## src/rtl/x_result_accum_if.sv

```systemverilog
// Handshake bundle between the X_system_v result stream, the batch controller
// and the summary consumer of x_result_accum.
interface x_result_accum_if #(
    parameter int Z_W   = 22,
    parameter int CNT_W = 4,
    parameter int ACC_W = 26
);
    // Batch request
    logic             start;
    logic [CNT_W-1:0] count;
    logic             z_type;   // 1 = Z is two's-complement signed

    // Sample stream
    logic             in_valid;
    logic             in_ready;
    logic [Z_W-1:0]   Z;
    logic [1:0]       Sel;

    // Batch summary
    logic             out_valid;
    logic             out_ready;
    logic [ACC_W-1:0] sum;
    logic [Z_W-1:0]   max;
    logic             sel_mismatch;
    logic             busy;

    modport master (
        output start, count, z_type, in_valid, Z, Sel, out_ready,
        input  in_ready, out_valid, sum, max, sel_mismatch, busy
    );

    modport slave (
        input  start, count, z_type, in_valid, Z, Sel, out_ready,
        output in_ready, out_valid, sum, max, sel_mismatch, busy
    );
endinterface

```

## src/rtl/x_result_accum.sv

```systemverilog
// Batch accumulator for X_system_v results: sums N samples, tracks the running
// maximum and a sticky Sel-change flag, and presents one summary per start.
module x_result_accum #(
    parameter int Z_W   = 22,
    parameter int CNT_W = 4,
    parameter int ACC_W = 26
) (
    input  logic               clk,
    input  logic               rst,
    x_result_accum_if.slave    bus
);

    typedef enum logic [1:0] {
        IDLE  = 2'd0,
        ACCUM = 2'd1,
        DONE  = 2'd2
    } state_e;

    state_e           state_q,     state_d;
    logic [CNT_W-1:0] remain_q,    remain_d;
    logic             type_q,      type_d;
    logic [1:0]       sel_q,       sel_d;
    logic             have_first_q, have_first_d;
    logic [ACC_W-1:0] sum_q,       sum_d;
    logic [Z_W-1:0]   max_q,       max_d;
    logic             mismatch_q,  mismatch_d;
    logic             in_ready_q,  in_ready_d;
    logic             out_valid_q, out_valid_d;
    logic             busy_q,      busy_d;

    logic             accept;
    logic [ACC_W-1:0] z_ext;
    logic             z_gt_max;

    assign accept = bus.in_valid && in_ready_q;

    // Extension and ordering both follow the type latched at start, not the live input.
    assign z_ext    = type_q ? {{(ACC_W-Z_W){bus.Z[Z_W-1]}}, bus.Z}
                             : {{(ACC_W-Z_W){1'b0}},         bus.Z};
    assign z_gt_max = type_q ? ($signed(bus.Z) > $signed(max_q))
                             : (bus.Z > max_q);

    always_comb begin
        // NOTE: every _d starts as its _q so no path through the case leaves a
        // variable unassigned; that is what keeps this block from inferring latches.
        state_d      = state_q;
        remain_d     = remain_q;
        type_d       = type_q;
        sel_d        = sel_q;
        have_first_d = have_first_q;
        sum_d        = sum_q;
        max_d        = max_q;
        mismatch_d   = mismatch_q;

        case (state_q)
            IDLE: begin
                if (bus.start) begin
                    sum_d        = '0;
                    max_d        = '0;
                    mismatch_d   = 1'b0;
                    have_first_d = 1'b0;
                    type_d       = bus.z_type;
                    remain_d     = bus.count;
                    state_d      = (bus.count == '0) ? DONE : ACCUM;
                end
            end

            ACCUM: begin
                if (accept) begin
                    sum_d    = sum_q + z_ext;
                    remain_d = remain_q - CNT_W'(1);
                    if (!have_first_q) begin
                        max_d        = bus.Z;
                        sel_d        = bus.Sel;
                        have_first_d = 1'b1;
                    end else begin
                        if (z_gt_max) begin
                            max_d = bus.Z;
                        end
                        if (bus.Sel != sel_q) begin
                            mismatch_d = 1'b1;
                        end
                    end
                    if (remain_q == CNT_W'(1)) begin
                        state_d = DONE;
                    end
                end
            end

            DONE: begin
                if (bus.out_ready) begin
                    state_d = IDLE;
                end
            end

            default: state_d = IDLE;
        endcase

        // Handshake outputs are registered from the next state, so they switch
        // on the same edge as the state itself.
        in_ready_d  = (state_d == ACCUM);
        out_valid_d = (state_d == DONE);
        busy_d      = (state_d != IDLE);
    end

    // NOTE: the async reset clears every flop, datapath included, so a reset
    // mid-batch leaves no stale sum, max or tag behind.
    always_ff @(posedge clk or posedge rst) begin
        if (rst) begin
            state_q      <= IDLE;
            remain_q     <= '0;
            type_q       <= 1'b0;
            sel_q        <= 2'b00;
            have_first_q <= 1'b0;
            sum_q        <= '0;
            max_q        <= '0;
            mismatch_q   <= 1'b0;
            in_ready_q   <= 1'b0;
            out_valid_q  <= 1'b0;
            busy_q       <= 1'b0;
        end else begin
            // NOTE: non-blocking assignments here so every flop samples the
            // pre-edge value of every other flop, independent of statement order.
            state_q      <= state_d;
            remain_q     <= remain_d;
            type_q       <= type_d;
            sel_q        <= sel_d;
            have_first_q <= have_first_d;
            sum_q        <= sum_d;
            max_q        <= max_d;
            mismatch_q   <= mismatch_d;
            in_ready_q   <= in_ready_d;
            out_valid_q  <= out_valid_d;
            busy_q       <= busy_d;
        end
    end

    assign bus.in_ready     = in_ready_q;
    assign bus.out_valid    = out_valid_q;
    assign bus.busy         = busy_q;
    assign bus.sum          = sum_q;
    assign bus.max          = max_q;
    assign bus.sel_mismatch = mismatch_q;

endmodule

```

## src/flat_wrapper.sv

```systemverilog
// flat-port wrapper written by rule: the top's interface ports become plain ports
module x_result_accum_flat 
#(
    parameter int Z_W   = 22,
    parameter int CNT_W = 4,
    parameter int ACC_W = 26
)
  (clk, rst, bus_start, bus_count, bus_z_type, bus_in_valid, bus_Z, bus_Sel, bus_out_ready, bus_in_ready, bus_out_valid, bus_sum, bus_max, bus_sel_mismatch, bus_busy);
  x_result_accum_if #(.Z_W(Z_W), .CNT_W(CNT_W), .ACC_W(ACC_W)) bus_i ();
  input  logic clk;
  input  logic rst;
  input wire logic [$bits(bus_i.start)-1:0] bus_start;
  input wire logic [$bits(bus_i.count)-1:0] bus_count;
  input wire logic [$bits(bus_i.z_type)-1:0] bus_z_type;
  input wire logic [$bits(bus_i.in_valid)-1:0] bus_in_valid;
  input wire logic [$bits(bus_i.Z)-1:0] bus_Z;
  input wire logic [$bits(bus_i.Sel)-1:0] bus_Sel;
  input wire logic [$bits(bus_i.out_ready)-1:0] bus_out_ready;
  output wire logic [$bits(bus_i.in_ready)-1:0] bus_in_ready;
  output wire logic [$bits(bus_i.out_valid)-1:0] bus_out_valid;
  output wire logic [$bits(bus_i.sum)-1:0] bus_sum;
  output wire logic [$bits(bus_i.max)-1:0] bus_max;
  output wire logic [$bits(bus_i.sel_mismatch)-1:0] bus_sel_mismatch;
  output wire logic [$bits(bus_i.busy)-1:0] bus_busy;
  assign bus_i.start = bus_start;
  assign bus_i.count = bus_count;
  assign bus_i.z_type = bus_z_type;
  assign bus_i.in_valid = bus_in_valid;
  assign bus_i.Z = bus_Z;
  assign bus_i.Sel = bus_Sel;
  assign bus_i.out_ready = bus_out_ready;
  assign bus_in_ready = bus_i.in_ready;
  assign bus_out_valid = bus_i.out_valid;
  assign bus_sum = bus_i.sum;
  assign bus_max = bus_i.max;
  assign bus_sel_mismatch = bus_i.sel_mismatch;
  assign bus_busy = bus_i.busy;
  x_result_accum #(.Z_W(Z_W), .CNT_W(CNT_W), .ACC_W(ACC_W)) u_core (.clk(clk), .rst(rst), .bus(bus_i));
endmodule
```

## config.mk

```make
export PLATFORM = ihp-sg13g2
export DESIGN_NAME = x_result_accum_flat
export DESIGN_NICKNAME = d
export VERILOG_FILES = /design/src/rtl/x_result_accum_if.sv /design/src/rtl/x_result_accum.sv /design/src/flat_wrapper.sv
export SDC_FILE = /design/constraint.sdc
export NUM_CORES = 1
export LEC_CHECK = 0
export ABC_AREA = 0
export BUFFER_PORTS_ARGS = -buffer_cell sg13g2_buf_4
export CAP_MARGIN = 20
export CORE_AREA = 24 24 160 163
export DETAILED_ROUTE_END_ITERATION = 12
export DIE_AREA = 0 0 184 187
export PLACE_DENSITY = 0.77
export SKIP_CTS_REPAIR_TIMING = 1
export SLEW_MARGIN = 10
export SYNTH_ARGS = -nofsm -noshare
export SYNTH_HDL_FRONTEND = slang
export SYNTH_SLANG_ARGS = --single-unit
```

## constraint.sdc

```tcl
create_clock -name clk -period 1.8 [get_ports clk]
set_input_delay 0.18 -clock clk [delete_from_list [all_inputs] [get_ports clk]]
set_output_delay 0.18 -clock clk [all_outputs]
set_load 0.03 [all_outputs]
```

==> results.md, run 1 <==
- Run status: finished, violations left
- Failing checks: max-fanout violations, negative setup slack
- Antenna Nets Post-Route: 0
- Max Fclk: 534 MHz
- Crit Path Max Fanout: 7
- Share of layout cells above drive strength 1: 0.172
- Flop2flop setup slack: -0.07 ns
- Fin Clk Skew: between 0.003 and 0.004 ns
- Share of total power in the clock network: 0.123
- Syn Inst Count: 760
- Total GRT Usage: 0.0949
- First-pass iteration count of the detailed router: 5
- Pwr/cell area: around 730 mW/mm^2
- Fill cells: about 980
- WL final: 24400 um
- Slew Viols, Final: 0
- Commonest non-fill, non-tap cell in the layout: buf_1
- WL per Instance: ~25 um
- Max-fanout violation count: 1
- Pin count of the biggest net entering global routing: 17
- Via Count: between 6000 and 7000
- Setup TNS: -0.772 ns
- Clk pin slew, worst setup/hold paths: ~0.03 ns
- Max cap viols: 0
- CP startpoint kind: flop
- WP data arrival: about 2.1 ns
- CTS root buffer: buf_4
- Initial antenna violation count: 0
- CTS tree: built
- Unrepaired setup endpoints after global routing: yes
- Post-DP HPWL: a little under 20000 um
- Leakage: approximately 470 nW
- Switching Share: 0.393
- Area growth, synth to finish: 24.1%
- Syn Area/Cell: 12.9 um^2
- Synth cell types: 39
- CTS Buf Count: 17
- Vias per inst: 6.41
- IO buf count: 85
- Top sig layer: Metal5
- Critical Path End Type: flop
- Antenna diodes: 0
- FP Rows: 36
- Min Hold Slack: about 0.038 ns
- Final WS setup: -0.0743 ns
- Fin crit period: approximately 1.9 ns
- Fin cells: 959
- Crit path kind: flop to flop
- Vias in the first global route: approximately 5700
- Clk Latency, worst-skew pair: between 0.3 and 0.4 ns
- TAP cells: 0
- First-pass GRT wire length: about 38000 um
- Sequential Power Share: 0.349
- Synthesized net count: a little under 800
- Hold Vio Cnt, Final: 0
- Total grt overflow: 0
- Synth Cell Area: a little under 0.01 mm^2
- # clock sinks: 60
- Core Area: between 0.015 and 0.02 mm^2
- Die height: 187 um
- Hold Crit Class: input port to flop
- Required @ worst endpoint: around 2 ns
- Largest area contributor in the netlist: dfrbpq_1
- Die footprint: 0.0344 mm^2
- Cell Int Power: between 5 and 6 mW
- DR DRC count: 0
- Synthesis-stage register bit count: 60
- Num ports: 86
- Most frequent cells in the layout: buf_1 (128), o21ai_1 (94), buf_4 (88), nand2_1 (76), nor2_1 (65)
- Slew headroom: 0.815
- CTS H-tree lvls: 4
- Post-Place Cells: a little over 900
- Initial core utilization: 0.529
- Synth warn: 1
- Worst Tran Pin Value: 0.464 ns
- Post-synthesis sequential area ratio: 0.301
- Area contributors post-synth: dfrbpq_1 (30%), o21ai_1 (8.7%), nand2_1 (5.8%)
- Metal4 WL: between 1000 and 1500 um
- Final Cycle Share: 1.04
- Die X-Extent: between 150 and 200 um
- # nets final: about 1000
- Peak VDD IR: between 9 and 10 mV
- Starting DRT DRC Count: 456
- Final setup fails: 26
- Yosys top cell area share: 0.301
- Switching power: between 3 and 4 mW
- Combinational Power Share: 0.528
- Metal3 routed WL: 10300 um
- RePlAce Congestion: 0.513
- Clk buf depth: 2
- Metal2 WL: approximately 13000 um
-- flip-flops by register name, summed over array words and instances, names as in the netlist --
name	count
u_core.bus.busy	1
u_core.bus.in_ready	1
u_core.bus.max	22
u_core.bus.out_valid	1
u_core.bus.sel_mismatch	1
u_core.bus.sum	26
u_core.have_first_q	1
u_core.remain_q	4
u_core.sel_q	2
u_core.type_q	1
-- cell type report --
type                    instances  area, um^2  share of cell area
inverters                      31         181              0.0150
clock buffers                  17         392              0.0323
multi-input cells             604        6010               0.495
clock inverters                 4        21.8             0.00179
repair buffers                243        2580               0.212
flip-flops and latches         60        2960               0.244
-- power groups by stage --
stage	combinational, mW	clock (mW)	sequential, mW
3_5_place_dp	4.34	0	3.09
4_1_cts	4.35	1.10	3.08
3_3_place_gp	4.19	0	3.07
6_report	4.69	1.09	3.10
2_1_floorplan	2.53	0	3.40
5_1_grt	5.10	1.17	3.17
-- critical path, cell delays in order (launching register included) --
cell and delay, ns:
dfrbpq_1 0.22, nor2b_1 0.10, or2_1 0.12, nor4_1 0.25, nand3_1 0.18, nor3_2 0.12
mux2_1 0.12, a21o_1 0.13, a221oi_1 0.05, buf_4 0.14, buf_8 0.09, o21ai_1 0.12
nand3_1 0.10
-- Yosys cell counts, drive strengths merged --
| cell | number |
|---|---|
| o21ai | 94 |
| nand2 | 81 |
| nor2 | 67 |
| buf | 64 |
| nand3 | 62 |
| dfrbpq | 60 |
| a21o | 41 |
| a21oi | 39 |
| inv | 31 |
| nor3 | 27 |
| nand2b | 24 |
| a221oi | 23 |
| and2 | 23 |
| xnor2 | 23 |
| xor2 | 17 |
| nor2b | 16 |
| or2 | 13 |
| nor4 | 10 |
| nand4 | 9 |
| or3 | 9 |
| a22oi | 7 |
| mux2 | 6 |
| and3 | 5 |
| or4 | 4 |
| nand3b | 3 |
| and4 | 1 |
| dlygate4sd2 | 1 |
-- final timing paths --
path | start | endpoint | cells after the start
min reg2reg | u_core.bus.sel_mismatch | u_core.bus.sel_mismatch | 2
max in group asynchronous | rst | u_core.bus.sum[11] | 4
max | u_core.bus.max[20] | u_core.bus.max[5] | 12
min in group asynchronous | rst | u_core.bus.max[20] | 2
max reg2reg | u_core.bus.max[20] | u_core.bus.max[5] | 12
min | bus_z_type | u_core.type_q | 2
-- cell families (layout without fill, tap and decap cells) --
| family | after synthesis | count (layout) | synth area share |
|---|---|---|---|
| xor gates and xnor gates | 40 | 40 | 0.0594 |
| muxes | 6 | 6 | 0.0111 |
| DFF | 60 | 60 | 0.301 |
| buffers and inverters | 96 | 295 | 0.0887 |
| and+or+nand+nor | 354 | 354 | 0.321 |
| AOI/OAI and AO/OA | 204 | 204 | 0.219 |
-- metrics by stage --
| stage | utilization | cell area, um^2 | power [mW] | setup slack, ns |
|---|---|---|---|---|
| finish | 0.656 | 12100 | 8.89 | -0.0743 |
| global route | 0.656 | 12100 | 9.43 | -0.181 |
| CTS | 0.639 | 11800 | 8.54 | -0.188 |
| detailed placement | 0.617 | 11400 | 7.43 | -0.235 |
| global placement | 0.616 | 11400 | 7.26 | -0.0995 |
| floorplan | - | 9780 | 5.93 | -0.127 |
-- metal layers --
layer,global-route usage,up-vias
Metal5,0,-
Metal4,0,2
Metal3,0.141,257
Metal2,0.253,2808
Metal1,-,3076
Power figures use the tool's default switching activity.
==> run 2, diff against run 1 <==
--- a/config.mk
+++ b/config.mk
@@ -6,12 +6,14 @@
 export NUM_CORES = 1
 export LEC_CHECK = 0
 export ABC_AREA = 0
-export BUFFER_PORTS_ARGS = -buffer_cell sg13g2_buf_4
 export CAP_MARGIN = 20
-export CORE_AREA = 24 24 160 163
+export CORE_AREA = 24 24 159 162
 export DETAILED_ROUTE_END_ITERATION = 12
-export DIE_AREA = 0 0 184 187
-export PLACE_DENSITY = 0.77
+export DIE_AREA = 0 0 183 186
+export DONT_BUFFER_PORTS = 1
+export PLACE_DENSITY = 0.72
+export RECOVER_POWER = 100
+export SETUP_SLACK_MARGIN = 0.5
 export SKIP_CTS_REPAIR_TIMING = 1
 export SLEW_MARGIN = 10
 export SYNTH_ARGS = -nofsm -noshare
==> run 2 against run 1 <==
Net effect:
- the flow still finishes with violations (max-fanout violations, negative setup slack)
- total power fell by 5.0%
- routed wire length fell by 1.9%
- sequential share of layout area up 2.2 points
- largest power group unchanged
- combinational power shrank 11%
==> results.md, run 2 (same netlist as run 1, synthesis figures left out) <==
- Max Fclk: around 530 MHz
- Hold_sp: bus_Z[14]
- Vias in the first global route: between 5000 and 6000
- R2r worst-path depth: 13
- Post-Place Cells: 823
- Hold Crit Class: input port to flop
- Most frequent cells in the layout: buf_1 (152), o21ai_1 (94), nand2_1 (75), nand3_1 (62), nor2_1 (61)
- Max-fanout violation count: 1
- Die height: between 150 and 200 um
- Die footprint: approximately 0.034 mm^2
- # nets final: around 910
- First-pass GRT wire length: about 36000 um
- Via Count: slightly below 6000
- Pin count of the biggest net entering global routing: 17
- Hold Vio Cnt, Final: 0
- Share of layout cells above drive strength 1: 0.0796
- Slew headroom: 0.865
- Flop2flop setup slack: -0.1 ns
- FF-to-FF Start: u_core.bus.sum[0]
- Place WS: -0.0741 ns
- IO buf count: 0
- WL final: 23900 um
- Hold path depth: 2
- Crit-path most repeated cell: o21ai_1
- FP Rows: 35
- Run status: finished, violations left
- CP startpoint kind: flop
- Unrepaired setup endpoints after global routing: yes
- Num ports: between 80 and 90
- Total grt overflow: 0
- Clk Latency, worst-skew pair: between 0.3 and 0.4 ns
- Max reg flops: 26
- Clk buf depth: 2
- Core Area: around 0.018 mm^2
- WL per Instance: 26.8 um
- Worst path max stage delay: ~0.22 ns
- Starting DRT DRC Count: roughly 450
- Antenna diodes: 0
- Total GRT Usage: 0.0925
- CTS root buffer: buf_4
- Fin crit period: between 1.5 and 2 ns
- Max cap viols: 0
- Post-DP HPWL: approximately 19000 um
- First-pass iteration count of the detailed router: 5
- Die X-Extent: 183 um
- Fin Clk Skew: around 0.0062 ns
- Vias per inst: between 6 and 7
- CTS tree: built
- Final WS setup: -0.0983 ns
- Final Cycle Share: 1.05
- Pwr/cell area: between 700 and 800 mW/mm^2
- # clock sinks: 60
- Total power: 8.45 mW
- Peak VDD IR: 14.7 mV
- DR DRC count: 0
- CP Cell Sequence: nand2_2, o21ai_1, a21oi_2, a221oi_1, buf_4, buf_2, buf_8, a221oi_1, nor3_2, o21ai_1, a21oi_1, xor2_1, o21ai_1
- Fin cells: 892
- Final setup fails: 32
- CTS H-tree lvls: 4
- Initial core utilization: 0.548
- Worst Tran Pin Value: 0.338 ns
- Hold EP: u_core.bus.sum[14]
- Commonest non-fill, non-tap cell in the layout: buf_1
- RePlAce Congestion: 0.504
- Crit-path slowest cell: nor3_2
- TAP cells: 0
- Required @ worst endpoint: about 2 ns
- Critical R2R Capture: u_core.bus.sum[14]
- Failing checks: max-fanout violations, negative setup slack
- Critical Path End Type: flop
- Antenna Nets Post-Route: 0
- Initial antenna violation count: 0
- Leakage: ~480 nW
- Fill cells: 977
- Crit path kind: flop to flop
- WP data arrival: roughly 2.1 ns
- Setup TNS: -1.50 ns
- CTS Buf Count: 17
- Crit Path Max Fanout: 7
- Slew Viols, Final: 0
- Area growth, synth to finish: 13.2%
- Clk pin slew, worst setup/hold paths: around 0.040 ns
run 2: changes by cell type in the layout (fill, tap and decap cells not counted), moves of 4 or more:
cell           before  now
nor2_2              2    6
dlygate4sd3_1       0    8
buf_4              88    3
a21oi_2             4    9
buf_8              25   19
a21oi_1            35   30
buf_1             128  152
dfrbpq_1           51   57
dfrbpq_2            9    3
nor2_1             65   61
buf_2              19   10
run 2: worst max path at each step:
stage,from,to,cells after the start
floorplan,u_core.bus.sum[15],u_core.bus.sum[25],12
global placement,bus_Z[0],u_core.bus.sum[25],11
detailed placement,bus_Z[0],u_core.bus.sum[25],11
CTS,u_core.bus.sum[0],u_core.bus.sum[25],11
global route,u_core.bus.sum[0],u_core.bus.sum[14],13
finish,u_core.bus.sum[0],u_core.bus.sum[14],13
run 2: metrics by stage:
stage	utilization	hold WS (ns)	cell area, um^2
5_1_grt	0.620	-0.00165	11100
6_report	0.620	0.0264	11100
2_1_floorplan	-	0.290	9830
3_3_place_gp	0.566	0.282	10100
3_5_place_dp	0.566	0.290	10100
4_1_cts	0.594	-0.0407	10600
run 2: final cells by class:
cell class | count | area (um^2) | share of cell area
clock buffers | 28 | 472 | 0.0426
multi-input cells | 604 | 6060 | 0.547
flip-flops and latches | 60 | 2940 | 0.266
inverters | 31 | 181 | 0.0164
clock inverters | 4 | 21.8 | 0.00197
repair buffers | 165 | 1390 | 0.126
run 2: power breakdown:
part           switching [mW]  internal (mW)
combinational            2.51           1.64
clock                   0.447          0.744
sequential              0.450           2.65
total                    3.41           5.04
run 2: layer usage:
metal	GRT usage	wire length, um
Metal2	0.236	12100
Metal3	0.143	10500
Metal4	0.00254	1310
Metal5	0	11
run 2: worst max-delay path, delay by kind of cell, from the launching register on:
kind                      cells  cell delay (ns)
xor gates and xnor gates      1             0.12
buffers and inverters         3             0.32
and+or+nand+nor               2             0.27
DFF                           1             0.19
AOI/OAI and AO/OA             7             0.88
==> run 3, diff against run 2 <==
==> constraint.sdc (replaced) <==
create_clock -name clk -period 1.8 [get_ports clk]
set_input_delay 0.36 -clock clk [delete_from_list [all_inputs] [get_ports clk]]
set_output_delay 0.36 -clock clk [all_outputs]
set_load 0.03 [all_outputs]
==> run 3 against run 2 <==
Net effect:
- the run still ends with max-fanout violations, negative setup slack unresolved
- clock power down 8%
- clock skew increased by 0.0017 ns
- total power rose by 2.7%
- critical path type unchanged
- via count up 4.0%
- sequential share of layout area shrank 0.61 points
==> results.md, run 3 (same netlist as run 1, synthesis figures left out) <==
- Max-fanout violation count: 1
- Crit path kind: flop to flop
- WL per Instance: between 20 and 30 um
- Core Area: between 0.015 and 0.02 mm^2
- Total grt overflow: 0
- Peak VDD IR: between 20 and 25 mV
- Total GRT Usage: 0.0962
- Die X-Extent: roughly 180 um
- Post-Place Cells: approximately 860
- Share of layout cells above drive strength 1: 0.102
- Antenna Nets Post-Route: 0
- Crit-path most repeated cell: nand3_1
- Hold Crit Class: input port to flop
- Max reg flops: 26
- Final setup fails: 32
- Vias per inst: approximately 6.7
- Total power: slightly below 9 mW
- # nets final: between 900 and 1000
- Required @ worst endpoint: ~2.0 ns
- Num ports: 86
- Run status: finished, violations left
- CTS Buf Count: 17
- Max cap viols: 0
- CP Cell Sequence: xor2_1, or4_1, nor4_2, nand3_1, nor3_2, mux2_1, a21o_1, a221oi_1, buf_2, buf_8, o21ai_1, nand3_1
- Die height: 186 um
- CTS H-tree lvls: 4
- IO buf count: 0
- Critical Path End Type: flop
- TAP cells: 0
- Initial antenna violation count: 0
- First-pass GRT wire length: 37700 um
- First-pass iteration count of the detailed router: 5
- Unrepaired setup endpoints after global routing: yes
- WL final: 24600 um
- CP startpoint kind: flop
- Pwr/cell area: around 770 mW/mm^2
- Initial core utilization: 0.548
- Delay-heaviest family, CP: simple AND/OR/NAND/NOR gates
- Antenna diodes: 0
- Most frequent cells in the layout: buf_1 (173), o21ai_1 (94), nand2_1 (74), nand3_1 (62), nor2_1 (61)
- CP bufs+invs: 2
- Slew Viols, Final: 0
- Final WS setup: -0.151 ns
- Fin Clk Skew: roughly 0.008 ns
- Clk pin slew, worst setup/hold paths: around 0.030 ns
- Place WS: -0.278 ns
- Worst path max stage delay: between 0.2 and 0.25 ns
- CTS root buffer: buf_4
- Max Fclk: about 510 MHz
- Worst Tran Pin Value: 0.317 ns
- Clk buf depth: 2
- RePlAce Congestion: 0.514
- Clk Latency, worst-skew pair: 0.34 ns
- DR DRC count: 0
- Starting DRT DRC Count: ~620
- Crit Path Max Fanout: 7
- Area growth, synth to finish: 15.9%
- Hold Vio Cnt, Final: 0
- Crit-path slowest cell: or4_1
- Die footprint: ~0.034 mm^2
- Final core utilization: 0.635
- Slew headroom: 0.873
- Post-DP HPWL: 19300 um
- WP data arrival: about 2.2 ns
- Setup TNS: -3.12 ns
- Pin count of the biggest net entering global routing: 17
- # clock sinks: 60
- Leakage: 473 nW
- Commonest non-fill, non-tap cell in the layout: buf_1
- Failing checks: max-fanout violations, negative setup slack
- Via Count: 6157
- CTS tree: built
- Fin crit period: roughly 2.0 ns
- Vias in the first global route: around 5600
- Fill cells: between 900 and 1000
- Final Cycle Share: 1.08
- Fin cells: between 900 and 1000
- FP Rows: 35
run 3: cell count changes in the layout (fill, tap and decap cells not counted), moves of 2 or more:
cell / before / now
buf_1: 152 / 173
dlygate4sd3_1: 8 / 0
buf_2: 10 / 17
buf_8: 19 / 26
nor3_1: 23 / 20
nor3_2: 4 / 7
nor2b_1: 16 / 14
nor2b_2: 0 / 2
nor4_1: 7 / 5
nor4_2: 3 / 5
run 3: area by class of cell:
class / count / area, um^2 / area share
Multi-Input combinational cell: 604 / 6120 / 0.540
Sequential cell: 60 / 2950 / 0.260
Timing Repair Buffer: 202 / 1670 / 0.148
Clock buffer: 17 / 392 / 0.0346
Inverter: 31 / 181 / 0.0160
Clock inverter: 4 / 21.8 / 0.00192
run 3: power by group:
group	internal, mW	switching [mW]	total, mW
sequential	2.65	0.465	3.12
clock	0.676	0.426	1.10
combinational	1.81	2.65	4.46
run 3: through the flow:
| step | hold slack [ns] | area, um^2 |
|---|---|---|
| after detailed placement | 0.323 | 10500 |
| final | 0.149 | 11300 |
| after global placement | 0.308 | 10500 |
| after floorplan | 0.290 | 9970 |
| after CTS | 0.132 | 10900 |
| after global routing | 0.106 | 11300 |
run 3: worst reg2reg max path, stage delays in order, from the launching register on:
cell and delay [ns]:
dfrbpq_2 0.20, xor2_1 0.11, or4_1 0.23, nor4_2 0.22, nand3_1 0.18, nor3_2 0.14
mux2_1 0.12, a21o_1 0.13, a221oi_1 0.07, buf_2 0.13, buf_8 0.09, o21ai_1 0.11
nand3_1 0.10
run 3: path summary, 6_finish.rpt:
kind                                     from                 end  slack (ns)  depth (start not counted)
hold / removal                     bus_z_type       u_core.type_q        0.15                          1
min in group asynchronous                 rst   u_core.bus.sum[3]        0.27                          1
max in group asynchronous                 rst  u_core.bus.max[11]        0.94                          3
hold reg to reg             u_core.bus.sum[2]   u_core.bus.sum[2]        0.33                          2
setup / recovery           u_core.bus.max[14]   u_core.bus.max[3]       -0.15                         12
setup reg to reg           u_core.bus.max[14]   u_core.bus.max[3]       -0.15                         12
run 3: metal layers:
metal,up-vias,global-route usage,wire length (um)
Metal1,3004,-,-
Metal2,2841,0.254,12600
Metal3,304,0.142,10300
Metal4,8,0.00268,1650
Metal5,-,0,46
